**config.mk**
```make
export PLATFORM = asap7
export DESIGN_NAME = acum_prod5b_flat
export DESIGN_NICKNAME = d
export VERILOG_FILES = /design/src/rtl/acum_prod5b_if.sv /design/src/rtl/acum_prod5b.sv /design/src/flat_wrapper.sv
export SDC_FILE = /design/constraint.sdc
export NUM_CORES = 1
export LEC_CHECK = 0
export BUFFER_PORTS_ARGS = -buffer_cell BUFx4_ASAP7_75t_R
export CAP_MARGIN = 20
export CORE_MARGIN = 1
export CORE_UTILIZATION = 50
export CORNER = BC
export DETAILED_ROUTE_END_ITERATION = 12
export PLACE_DENSITY_LB_ADDON = 0.05
export SLEW_MARGIN = 20
export SYNTH_ARGS = -nofsm -noshare
export SYNTH_HDL_FRONTEND = slang
export SYNTH_SLANG_ARGS = --single-unit
```
**constraint.sdc**
```tcl
# times in ps, capacitances in fF
create_clock -name clk -period 236 [get_ports clk]
set_input_delay 35.4 -clock clk [delete_from_list [all_inputs] [get_ports clk]]
set_output_delay 35.4 -clock clk [all_outputs]
set_load 5 [all_outputs]
```
**src/rtl/acum_prod5b_if.sv**
```systemverilog
// Bus bundle for acum_prod5b: upstream product handshake, downstream
// result handshake, abort and frame count.
interface acum_prod5b_if;
  logic        clr;
  logic [9:0]  z;
  logic        in_valid;
  logic        in_ready;
  logic [13:0] acc;
  logic        acc_valid;
  logic        out_ready;
  logic [3:0]  cnt;

  // Master: the environment that supplies products and consumes results.
  modport master (
    output clr, z, in_valid, out_ready,
    input  in_ready, acc, acc_valid, cnt
  );

  // Slave: the accumulator block itself.
  modport slave (
    input  clr, z, in_valid, out_ready,
    output in_ready, acc, acc_valid, cnt
  );
endinterface

```
**src/rtl/acum_prod5b.sv**
```systemverilog
// acum_prod5b: sums LEN unsigned 10-bit products into a 14-bit result,
// presents it with a valid/ready handshake, then starts a new frame.
// All outputs come from registers or decoded state; z never reaches acc
// combinationally.
module acum_prod5b #(
  parameter int unsigned LEN = 8
) (
  input  logic          clk,
  input  logic          rst,
  acum_prod5b_if.slave  bus
);

  localparam logic [0:0] ST_ACC  = 1'b0;
  localparam logic [0:0] ST_HOLD = 1'b1;

  // Frame length in 5 bits so LEN=16 compares correctly against a 4-bit count + 1.
  localparam logic [4:0] LEN_W = 5'(LEN);

  logic [0:0]  state_q, state_d;
  logic [13:0] acc_q,   acc_d;
  logic [3:0]  cnt_q,   cnt_d;
  logic [4:0]  cnt_inc;
  logic        accept;

  assign cnt_inc = {1'b0, cnt_q} + 5'd1;
  assign accept  = (state_q == ST_ACC) && bus.in_valid && !bus.clr;

  // Next-state: abort first, then collect in ACC or wait for handshake in HOLD.
  always_comb begin
    state_d = state_q;
    acc_d   = acc_q;
    cnt_d   = cnt_q;
    if (bus.clr) begin
      state_d = ST_ACC;
      acc_d   = '0;
      cnt_d   = '0;
    end else begin
      case (state_q)
        ST_ACC: begin
          if (accept) begin
            acc_d = acc_q + {4'b0000, bus.z};
            cnt_d = cnt_inc[3:0];
            if (cnt_inc == LEN_W) begin
              state_d = ST_HOLD;
            end
          end
        end
        ST_HOLD: begin
          if (bus.out_ready) begin
            state_d = ST_ACC;
            acc_d   = '0;
            cnt_d   = '0;
          end
        end
        default: begin
          state_d = ST_ACC;
          acc_d   = '0;
          cnt_d   = '0;
        end
      endcase
    end
  end

  // State registers with synchronous reset taking priority over everything.
  always_ff @(posedge clk) begin
    if (rst) begin
      state_q <= ST_ACC;
      acc_q   <= '0;
      cnt_q   <= '0;
    end else begin
      state_q <= state_d;
      acc_q   <= acc_d;
      cnt_q   <= cnt_d;
    end
  end

  assign bus.in_ready  = (state_q == ST_ACC);
  assign bus.acc_valid = (state_q == ST_HOLD);
  assign bus.acc       = acc_q;
  assign bus.cnt       = cnt_q;

endmodule
```
**src/flat_wrapper.sv**
```systemverilog
// flat-port wrapper written by rule: the top's interface ports become plain ports
module acum_prod5b_flat 
#(
  parameter int unsigned LEN = 8
)
  (clk, rst, bus_clr, bus_z, bus_in_valid, bus_out_ready, bus_in_ready, bus_acc, bus_acc_valid, bus_cnt);
  acum_prod5b_if bus_i ();
  input  logic clk;
  input  logic rst;
  input wire logic [$bits(bus_i.clr)-1:0] bus_clr;
  input wire logic [$bits(bus_i.z)-1:0] bus_z;
  input wire logic [$bits(bus_i.in_valid)-1:0] bus_in_valid;
  input wire logic [$bits(bus_i.out_ready)-1:0] bus_out_ready;
  output wire logic [$bits(bus_i.in_ready)-1:0] bus_in_ready;
  output wire logic [$bits(bus_i.acc)-1:0] bus_acc;
  output wire logic [$bits(bus_i.acc_valid)-1:0] bus_acc_valid;
  output wire logic [$bits(bus_i.cnt)-1:0] bus_cnt;
  assign bus_i.clr = bus_clr;
  assign bus_i.z = bus_z;
  assign bus_i.in_valid = bus_in_valid;
  assign bus_i.out_ready = bus_out_ready;
  assign bus_in_ready = bus_i.in_ready;
  assign bus_acc = bus_i.acc;
  assign bus_acc_valid = bus_i.acc_valid;
  assign bus_cnt = bus_i.cnt;
  acum_prod5b #(.LEN(LEN)) u_core (.clk(clk), .rst(rst), .bus(bus_i));
endmodule
```
# == After elaboration in Yosys (flattened, before gate mapping) ==
# Index checks and enable logic that the tools add are counted.
# totals
ff_bits,19
in_bits,15
out_inout_bits,20
word_cells,24
# op_classes
addsub,2
n_eq_ne,3
muxes,10
bitwise_logic,1
n_reduce_logical,5
# ops
op,count
$mux W14,2
$pmux W14 S2,1
$add A14 B10 Y14,1
$mux W4,2
$pmux W4 S2,1
$add A4 B1 Y5 const B,1
$eq A5 B4 Y1 const B,1
$mux W1,3
$logic_and A1 B1 Y1,2
$ne A2 B1 Y1 const B,1
$ne A2 B2 Y1 const B,1
$pmux W1 S2,1
$reduce_and A2 Y1,1
$reduce_or A2 Y1,1
$logic_not A1 Y1,1
$not A1 Y1,1

# == Longest topological paths before layout ==
# Gate-level depths: netlist (run 1).
# depth
word_depth,5
depth_mapped,10
mapped_depth_nobuf,10

# == Worst setup path after synthesis (run 1) ==
# No wires, ideal clock.
# synth_timing
path_kind,reg-to-reg
startpoint,register u_core.acc_q[0] (netlist: u_core.bus.acc[0])
endpoint,register u_core.acc_q[12] (netlist: u_core.bus.acc[12])
arrival_time_ps,242.0
setup_slack_ps,-21.0
stages_incl_launch_ff,11
path_buffers,0
period_less_slack_ps,257.0
path_cell_list,DFFHQNx1 > INVx1 > AND2x2 > FAx1 > AO221x1 > AO31x2 > AO31x2 > AO211x2 > AO21x1 > XNOR2x2 > AND2x2
# synth_via
elab_chain_len,3
# synth_lines
element,line,text
"start, declared",acum_prod5b.sv:20,"logic [13:0] acc_q, acc_d;"
"start signal, assigned",acum_prod5b.sv:68,acc_q <= '0;
"start signal, assigned",acum_prod5b.sv:72,acc_q <= acc_d;
$add A14 B10 Y14,acum_prod5b.sv:41,"acc_d = acc_q + {4'b0000, bus.z};"
$mux W14,acum_prod5b.sv:40,if (accept) begin
$pmux W14 S2,acum_prod5b.sv:38,case (state_q)
# Every way passes these cells. The select of a mux whose other input is x is not followed.
# A chain may end at the register's enable or synchronous reset.

# == Worst setup path after layout (run 1) ==
# layout_timing
startpoint,register u_core.acc_q[0] (netlist: u_core.bus.acc[0])
endpoint,register u_core.acc_q[8] (netlist: u_core.bus.acc[8])
# The elaborated chain is that of the path after synthesis.

==> results of run 1 <==
[layout make-up]
| cell class | count | area (µm²) | share of cell area, % |
|---|---|---|---|
| Inverter | 32 | 1.487 | 4.966 |
| Clock buffer | 4 | 0.4520 | 1.509 |
| Multi-Input combinational cell | 139 | 16.07 | 53.65 |
| Timing Repair Buffer | 50 | 4.928 | 16.46 |
| Tap cell | 50 | 1.458 | 4.869 |
| Sequential cell | 19 | 5.555 | 18.55 |
[layer usage]
layer / vias to the layer above / part of all wire, % / track usage, %
M7: - / 0 / 0
M6: 0 / 0 / 0
M5: 0 / 4.7 / 2.958
M4: 28 / 7.5 / 2.236
M3: 83 / 51 / 17.59
M2: 1006 / 37 / 15.80
M1: 750 / - / -
[state kept, by name, summed over array words and instances (netlist names)]
| register | count |
|---|---|
| u_core.bus.acc | 14 |
| u_core.bus.cnt | 4 |
| u_core.bus.acc_valid | 1 |
[worst max-delay path, delay by kind of cell (launching register included)]
kind	cells	cell delay, ps
xor gates and xnor gates	1	26
adders and majority gates	1	22
and+or+nand+nor	2	23
buffers and inverters	1	9
DFF	1	47
AOI/OAI and AO/OA	5	102
[cell usage after synthesis, drive strengths merged]
master / n / area share [%]
INV: 32 / 6.2
AND2: 19 / 7.6
DFFHQN: 19 / 24
XNOR2: 15 / 10
AND3: 12 / 4.5
OA21: 12 / 5.2
AO21: 11 / 4.1
OR3: 10 / 3.7
NAND2: 9 / 3.4
NOR2: 8 / 3.0
OA211: 7 / 3.5
BUF: 5 / 1.6
MAJ: 5 / 2.8
OAI21: 4 / 2.0
AO31: 3 / 3.0
OR2: 3 / 1.1
AND4: 2 / 0.87
AO211: 2 / 2.0
AOI21: 2 / 1.0
OA31: 2 / 1.9
OR4: 2 / 0.87
AO221: 1 / 0.62
AO22: 1 / 0.56
AO32: 1 / 0.56
AOI211: 1 / 0.75
AOI22: 1 / 0.62
FA: 1 / 0.87
NAND3: 1 / 0.69
NOR3: 1 / 0.69
OA222: 1 / 0.75
OAI22: 1 / 0.62
XOR2: 1 / 0.69
[path summary, 6_finish.rpt]
check / from / endpoint
setup / recovery: u_core.bus.acc[0] / u_core.bus.acc[8]
hold / removal: bus_out_ready / u_core.bus.acc_valid
setup reg to reg: u_core.bus.acc[0] / u_core.bus.acc[8]
hold reg to reg: u_core.bus.acc[13] / u_core.bus.acc[13]
[cell usage in the layout, fill, tap and decap left out, drive strengths merged, types with 2 or more instances in the layout]
master  instances
AOI21           2
AO21           11
DFFHQN         19
OAI21           4
OA21           12
MAJ             5
NOR2            8
NAND2           9
AO211           2
AO31            3
INV            32
OA211           7
OR4             2
OR3            10
XNOR2          15
AND3           12
AND2           19
BUF            54
OR2             3
AND4            2
OA31            2
[logic make-up after synthesis]
| family | Yosys count |
|---|---|
| xor gates and xnor gates | 16 |
| adders and majority gates | 6 |
| AOI/OAI and AO/OA | 50 |
| DFF | 19 |
| buffers and inverters | 37 |
| and+or+nand+nor | 67 |
[stage by stage]
step,hold slack (ps),worst slack [ps],cell area [µm²]
2_1_floorplan,45.03,-11.27,23.49
3_3_place_gp,47.46,-1.570,29.41
3_5_place_dp,48.75,-4.859,29.41
4_1_cts,21.19,-1.249,29.95
5_1_grt,21.14,-7.187,29.95
6_report,23.36,-0.4495,29.95
[timing repair]
item	CTS	global route
setup buffers	1	0
resized for setup	0	0
setup endpoints to repair	2	4
pin swaps	0	1
cloned	0	0
[report_power, final]
group / internal, mW / switching (mW)
registers: 0.123 / 0.00225
logic: 0.0398 / 0.0382
clock network: 0.0461 / 0.0428
==> results.md, run 1 <==
* Outcome: complete, but fails checks
* Failing checks: negative setup slack
* Initial Utilization at between 50% and 60%
* Hpwl dp at about 400 µm
* M4 wire len at approximately 37 µm
* Filler cells at 256
* CP Launch Type: flop
* Syn avg cell area at 0.1199 µm²
* Pin count of the biggest net entering global routing at 14
* Number of routed nets with antenna violations at 0
* DR WL/cell at roughly 1.7 µm
* Reg2reg path depth at 10
* ANT cells at 0
* Flop and latch count out of synthesis at 19
* TritonCTS clock tree: built
* Routed vias/inst at between 6 and 7
* Adder-Cell Fraction of Synth Area at roughly 3.7%
* Share of layout cells above drive strength 1 at a little over half
* Post-synthesis xor/xnor area fraction at 11.16%
* Nets at approximately 260
* Total of warnings raised by yosys at 1
* Setup Skew at approximately 2.7 ps
* Sequential area share after synthesis at a little under a quarter
* Aggregate global routing overflow at 0
* Yosys cell types at 36
* M3 routed WL at between 200 and 250 µm
* Hold Path Class: in2reg
* Core occupancy in the finished layout at between 60% and 70%
* Hold Fails Final Rpt at 0
* Worst Tran Pin Value at just over 70 ps
* GRT Resource Usage Total at 8.033%
* Simple-gate portion of the synthesized area at 26.43%
* Chip width at 8.839 µm
* Iter 0 DRT Violations at 33
* Unrepaired setup endpoints after global routing: yes
* Worst setup margin at -0.4495 ps
* Placed Cells at 289
* TritonRoute pass-1 iters at 4
* Syn_nets at 211
* Worst-path maximum fanout at 3
* Worst VDD drop at around 2400 µV
* Max-cap violations at 0
* GP Congestion at between 0.5 and 0.6
* Largest family of logic cells by synthesized area: compound AO/OA/AOI/OAI gates
* Max-slew violation total from the final report at 0
* Cells after synthesis at 195
* Critical path data arrival time at between 200 and 300 ps
* Worst-path clk slew at between 20 and 30 ps
* Core outline area at between 40 and 50 µm²
* Hold_buf cts at 0
* First-pass GRT wire length at 798 µm
* # IOs at 35
* CTS Buf Count at 3
* Hold Crit Depth at 3
* Worst-path cell chain: INVx2 -> AND2x4 -> FAx1 -> AO221x1 -> AO31x2 -> AO31x2 -> XNOR2x2 -> OA21x2 -> NOR2x1 -> OA21x2
* P&R area growth vs syn at 28.06%
* Setup TNS at -0.4495 ps
* Fmax at 4229 MHz
* CTS Sinks at 19
* Max stage delay cell, worst path: DFFHQNx1
* Total chip power at between 0.2 and 0.3 mW
* Row Count at 25
* DRC violations left at 0
* Worst rel slew slack at 77.86%
* Worst Path Required at around 260 ps
* Leak pwr at 22.04 nW
* Htree depth at 1
* Die Height at 8.839 µm
* FF-to-FF setup slack at -0.4 ps
* Routed vias at 1867
* Final setup fails at 1
* Non-filler cells in the finished layout at 294
* Complex-gate fraction of the synthesized area at ~27%
* Mapped Area at 23.39 µm²
* Die area at 78.13 µm²
* Pwr Density at 9756 mW/mm²
* Final wirelength at 491 µm
* CP Capture Type: flop
* Vias in the first global route at 1853
* Longest Clk Path Bufs at 2
* PortBufs at 34
* Final Cycle Share at 100.2%
* CP peak stage delay at around 47 ps
* Fin crit period at between 200 and 250 ps
* Kind of critical path: reg2reg
* Worst-Skew Late Latency at 35 ps
* Clock root buffer: BUFx2
* Post-route M2 wirelength at 181 µm
(Power assumes the default switching activity.)
==> inputs of run 2 (changes only) <==
--- a/config.mk
+++ b/config.mk
@@ -5,6 +5,7 @@
 export SDC_FILE = /design/constraint.sdc
 export NUM_CORES = 1
 export LEC_CHECK = 0
+export ABC_AREA = 1
 export BUFFER_PORTS_ARGS = -buffer_cell BUFx4_ASAP7_75t_R
 export CAP_MARGIN = 20
 export CORE_MARGIN = 1
==> run 2 against run 1 <==
The run now ends clean. Die area rose by 3.8%. Combinational power increased by 2.9%. Clock power decreased by 0.9%. Via count fell by 5.4%. Critical path type unchanged. Largest cell class unchanged.
==> results.md, run 2 <==
* Filler cells at 303
* TritonRoute pass-1 iters at 3
* Syn_nets at 230
* Hold_buf cts at 0
* FF-to-FF setup slack at approximately 36 ps
* Fraction of registers with async set/reset at 0%
* Max reg flops at 14
* Routed vias at roughly 1800
* Setup Buffers After CTS at 0
* Max stage delay cell, worst path: DFFHQNx1
* Core outline area at 47.02 µm²
* GP Congestion at slightly above 0.5
* Post-route M2 wirelength at 175 µm
* Max-slew violation total from the final report at 0
* Worst-path cell chain: INVx2 -> NAND2x1 -> INVx1 -> FAx1 -> INVx1 -> AND3x1 -> OAI21x1 -> OAI21x1 -> NAND2x1 -> AND2x4 -> NOR2x2
* Hold Fails Final Rpt at 0
* Longest Clk Path Bufs at 2
* Htree depth at 1
* Post-cts repair resize count at 0
* Number of routed nets with antenna violations at 0
* Kind of critical path: reg2reg
* Outcome: finished clean
* Yosys cell types at 29
* P&R area growth vs syn at 21.79%
* Fmax at 5002 MHz
* CP Launch Type: flop
* Top routing layer in use: M5
* Total chip power at approximately 0.29 mW
* Unrepaired setup endpoints after global routing: no
* M4 wire len at 34 µm
* Initial Utilization at 52.22%
* Aggregate global routing overflow at 0
* Largest delay share family, worst path: simple AND/OR/NAND/NOR gates
* Nets at 269
* Worst Path Required at between 200 and 300 ps
* CP peak stage delay at 41 ps
* Routed vias/inst at between 5 and 6
* Mapped Area at 24.55 µm²
* Cells after synthesis at 214
* Flop and latch count out of synthesis at 19
* CTS Sinks at 19
* Hold Path Class: in2reg
* Bufs and invs on worst path at 3
* Final Cycle Share at 84.72%
* Max-cap violations at 0
* Worst VDD drop at 2899 µV
* Post-synth top area share at 22.57%
* Pwr Density at about 10000 mW/mm²
* Worst-path clk slew at 27 ps
* Worst-Skew Late Latency at roughly 35 ps
* TritonCTS clock tree: built
* Setup Skew at 2.894 ps
* ANT cells at 0
* First-pass GRT wire length at 710 µm
* Register area at 5.540 µm²
* GRT Resource Usage Total at under 10%
* Syn avg cell area at 0.1147 µm²
* M3 routed WL at 205 µm
* # IOs at 35
* CTS Buf Count at 3
* Most numerous cell in the Yosys netlist: INVx1
* Die Height at 9.007 µm
* Largest cells by area after synthesis: DFFHQNx1 (23%), NAND2x1 (11%), AOI21x1 (9.5%), OAI21x1 (9.0%), INVx1 (5.5%)
* Pin count of the biggest net entering global routing at 12
* Commonest non-fill, non-tap cells in the layout: BUFx4 (34), INVx1 (31), NAND2x1 (30)
* Commonest cells in the netlist: INVx1 (31), NAND2x1 (30), AOI21x1 (20), DFFHQNx1 (19), OAI21x1 (19)
* Critical path data arrival time at 227 ps
* Worst Tran Pin Value at approximately 48 ps
* Chip width at 9.007 µm
* Multi-input logic area at 16.66 µm²
* DRC violations left at 0
* Iter 0 DRT Violations at 11
* Setup TNS at 0 ps
* DR WL/cell at 1.421 µm
* Primary FF master, synth: DFFHQNx1
* Row Count at 25
* Share of layout cells above drive strength 1 at 38.10%
* Worst-path maximum fanout at 3
* Final wirelength at around 430 µm
* Leak pwr at approximately 21 nW
* Final setup fails at 0
* Total of warnings raised by yosys at 1
* Die area at 81.13 µm²
* Hpwl dp at 359.6 µm
* Fin crit period at 199.9 ps
* Clock root buffer: BUFx2
* Commonest non-fill, non-tap cell in the layout: BUFx4
* Core occupancy in the finished layout at 63.60%
* Vias in the first global route at 1695
* Sequential area share after synthesis at 22.57%
* CP Capture Type: flop
* Worst rel slew slack at 85.06%
* PortBufs at 34
* Synth area leader: DFFHQNx1
run 2: cell count changes after synthesis, sizes merged, moves of 9 or more:
cell,change
OAI21,+15
NAND2,+26
OR3,-9
NOR2,+10
INV,+12
AOI21,+18
run 2: path summary, 6_finish.rpt:
check | start | end | depth (start not counted)
worst max-delay path | u_core.bus.acc[0] | u_core.bus.acc[10] | 11
worst min register to register | u_core.bus.cnt[2] | u_core.bus.cnt[2] | 2
worst max register to register | u_core.bus.acc[0] | u_core.bus.acc[10] | 11
worst min-delay path | bus_out_ready | u_core.bus.cnt[1] | 3
run 2: cell families (layout without fill, tap and decap cells):
| group | after synthesis | after routing | share of synthesized area [%] |
|---|---|---|---|
| AO/OA/AOI/OAI | 59 | 59 | 27.02 |
| XOR/XNOR | 12 | 12 | 7.898 |
| adder cells (fa/ha/maj) | 4 | 4 | 2.435 |
| buffers and inverters | 45 | 83 | 9.561 |
| flip-flops | 19 | 19 | 22.57 |
| AND/OR/NAND/NOR | 75 | 75 | 30.52 |
run 2: final cells by class:
type,instances,share of cell area [%]
Tap cell,50,4.876
Inverter,44,7.460
Sequential cell,19,18.53
Multi-Input combinational cell,150,55.73
Timing Repair Buffer,35,11.90
Clock buffer,4,1.511
run 2: metal layers:
metal,GRT usage [%],vias to the layer above
M1,-,746
M2,15.91,941
M3,14.04,59
M4,2.240,21
M5,1.908,0
M6,0,0
M7,0,-
run 2: report_power, final:
part,total [mW],internal (mW),switching (mW)
combinational,0.0803,0.0339,0.0464
clock,0.0880,0.0460,0.0420
sequential,0.125,0.123,0.00233
run 2: worst reg2reg max path, delay by kind of cell, from the launching register on:
family	cells	stage delay (ps)
AO/OA/AOI/OAI	2	27
adder cells (fa/ha/maj)	1	20
AND/OR/NAND/NOR	5	69
buffers and inverters	3	35
flip-flops	1	41
run 2: metrics by stage:
step | area, µm² | instances | setup WS, ps | hold WS [ps]
CTS | 29.90 | 302 | 35.39 | 28.12
detailed placement | 29.45 | 298 | 26.23 | 44.94
global placement | 29.45 | 298 | 29.37 | 44.48
global route | 29.90 | 302 | 24.44 | 28.44
floorplan | 24.55 | 214 | 34.29 | 43.33
finish | 29.90 | 302 | 36.07 | 28.42
==> inputs of run 3 (changes only) <==
==> constraint.sdc (replaced) <==
# times in ps, capacitances in fF
create_clock -name clk -period 180 [get_ports clk]
set_input_delay 27 -clock clk [delete_from_list [all_inputs] [get_ports clk]]
set_output_delay 27 -clock clk [all_outputs]
set_load 5 [all_outputs]
==> run 3 against run 2 <==
The flow now finishes with violations (negative setup slack). Via count is 4.2% higher. Non-clock buffer count is 26 higher. Cell count is 8.6% higher. Core utilization is 5.2 points higher. Clock-buffer cell count stayed put. Global-route usage is 0.47 points higher. Maximum frequency is 8.7% higher. Clock skew is 1.7 ps lower. Critical endpoint is now u_core.bus.acc[6]. Largest power group unchanged.
==> results.md, run 3 (synthesized netlist as in run 2, its figures left out) <==
* Final Cycle Share at 102.1%
* Iter 0 DRT Violations at 21
* DR WL/cell at around 1.4 µm
* Share of layout cells above drive strength 1 at 46.40%
* Htree depth at 1
* Commonest non-fill, non-tap cells in the layout: BUFx4 (34), INVx1 (29), NAND2x1 (28)
* Total chip power at 0.3673 mW
* Leak pwr at 23.61 nW
* Core occupancy in the finished layout at 68.81%
* Core outline area at approximately 47 µm²
* Pin count of the biggest net entering global routing at 11
* GP Congestion at around 0.53
* Hold Path Class: in2reg
* Row Count at 25
* Initial Utilization at 52.22%
* Fmax at 5439 MHz
* CP Launch Type: flop
* DRC violations left at 0
* Outcome: complete, but fails checks
* TritonCTS clock tree: built
* CP Capture Type: flop
* Fin crit period at 183.8 ps
* Chip width at 9.007 µm
* Aggregate global routing overflow at 0
* Number of routed nets with antenna violations at 0
* Max reg flops at 14
* Nets at 295
* GRT Resource Usage Total at between 7 and 8%
* Setup Skew at 1.202 ps
* Unrepaired setup endpoints after global routing: yes
* Worst Path Required at roughly 200 ps
* Worst rel slew slack at 87.58%
* TritonRoute pass-1 iters at 2
* Max stage delay cell, worst path: DFFHQNx1
* Worst-path clk slew at between 20 and 25 ps
* Die area at 81.13 µm²
* # IOs at 35
* Vias in the first global route at 1860
* Psw at 0.1203 mW
* Hpwl dp at about 380 µm
* Max-slew violation total from the final report at 0
* Pwr Density at roughly 11000 mW/mm²
* Clock root buffer: BUFx2
* Final wirelength at 447 µm
* Area post-placement at between 30 and 40 µm²
* Critical path data arrival time at 210 ps
* Reg power frac at 44.8%
* Sw Share at 32.75%
* Routed vias/inst at 5.613
* Clock power frac at between 20 and 25%
* Worst VDD drop at 2914 µV
* First-pass GRT wire length at 768 µm
* P&R area growth vs syn at 31.77%
* Hold Fails Final Rpt at 0
* Longest Clk Path Bufs at 2
* Combinational share of power at 32.7%
* Worst Tran Pin Value at 39.75 ps
* Worst-path maximum fanout at 2
* ANT cells at 0
* Worst-path cell chain: INVx2 -> NAND2x2 -> INVx2 -> FAx1 -> INVx1 -> AND3x1 -> OAI21x1 -> BUFx3 -> OAI21x1 -> AO21x1 -> AOI21x1
* Hold_buf cts at 0
* Die Height at 9.007 µm
* Routed vias at 1841
* Cell-internal power at 0.2470 mW
* CTS Sinks at 19
* Max-cap violations at 0
* Post-route cell area at 32.35 µm²
* CTS Buf Count at 3
* Failing checks: negative setup slack
* Worst-Skew Late Latency at 34 ps
* Commonest non-fill, non-tap cell in the layout: BUFx4
* Kind of critical path: reg2reg
* Worst setup margin at -3.848 ps
* Final setup fails at 2
* PortBufs at 34
* CP peak stage delay at 42 ps
==> run 3: cell types whose count changed in the layout (fill, tap and decap cells not counted) <==
cell	previous run	this run
INVx1	31	29
BUFx12	1	0
BUFx2	3	4
NAND2x2	5	7
NAND2x1	30	28
BUFx6f	0	2
DFFHQNx2	0	3
INVx5	0	1
INVx3	2	1
DFFHQNx1	19	16
BUFx3	1	25
INVx2	8	10
==> run 3: per-layer routing <==
layer	track usage (%)	routed length (µm)	vias up
M2	16.89	180	939
M6	0	0	0
M1	-	-	798
M4	2.448	40	20
M3	14.89	209	84
M5	2.181	16	0
M7	0	0	-
==> run 3: power groups by stage <==
stage | Combinational, mW | Clock (mW) | Sequential [mW]
2_1_floorplan | 0.0797 | 0 | 0.171
3_3_place_gp | 0.119 | 0 | 0.171
4_1_cts | 0.120 | 0.0841 | 0.164
6_report | 0.120 | 0.0829 | 0.164
3_5_place_dp | 0.119 | 0 | 0.171
5_1_grt | 0.125 | 0.0892 | 0.165
==> run 3: worst max-delay path, delay by kind of cell (launching register included) <==
kind            cells  cell delay, ps
compound gates      4              45
fa+ha+maj           1              19
flops               1              42
buf+inv             4              43
simple gates        2              25
==> run 3: final cells by class <==
type                            count  area [µm²]
Clock buffer                        4      0.2916
Fill cell                         287       14.67
Inverter                           44       2.289
Multi-Input combinational cell    150       16.78
Sequential cell                    19       5.584
Tap cell                           50       1.458
Timing Repair Buffer               61       5.949
==> run 3: worst paths after layout <==
kind | cells past startpoint | endpoint | from | slack (ps)
max | 11 | u_core.bus.acc[6] | u_core.bus.acc[0] | -4
min | 3 | u_core.bus.cnt[2] | rst | 21
max reg2reg | 11 | u_core.bus.acc[6] | u_core.bus.acc[0] | -4
min reg2reg | 2 | u_core.bus.cnt[2] | u_core.bus.cnt[2] | 46
==> run 3: what timing repair did <==
action,4_1_cts,5_1_grt
pin swaps,6,8
cloned,0,0
gates resized for setup,2,1
setup buffers,1,1
endpoints found under the setup margin,7,10
==> run 3: metrics by stage <==
stage	setup TNS [ps]	cells	hold slack [ps]	setup slack (ps)
CTS	-14.46	327	20.42	-5.804
global route	-54.16	328	20.03	-11.86
global placement	-24.19	322	45.35	-4.514
floorplan	-44.72	214	39.84	-18.06
detailed placement	-39.55	322	45.06	-8.928
finish	-6.510	328	21.18	-3.848
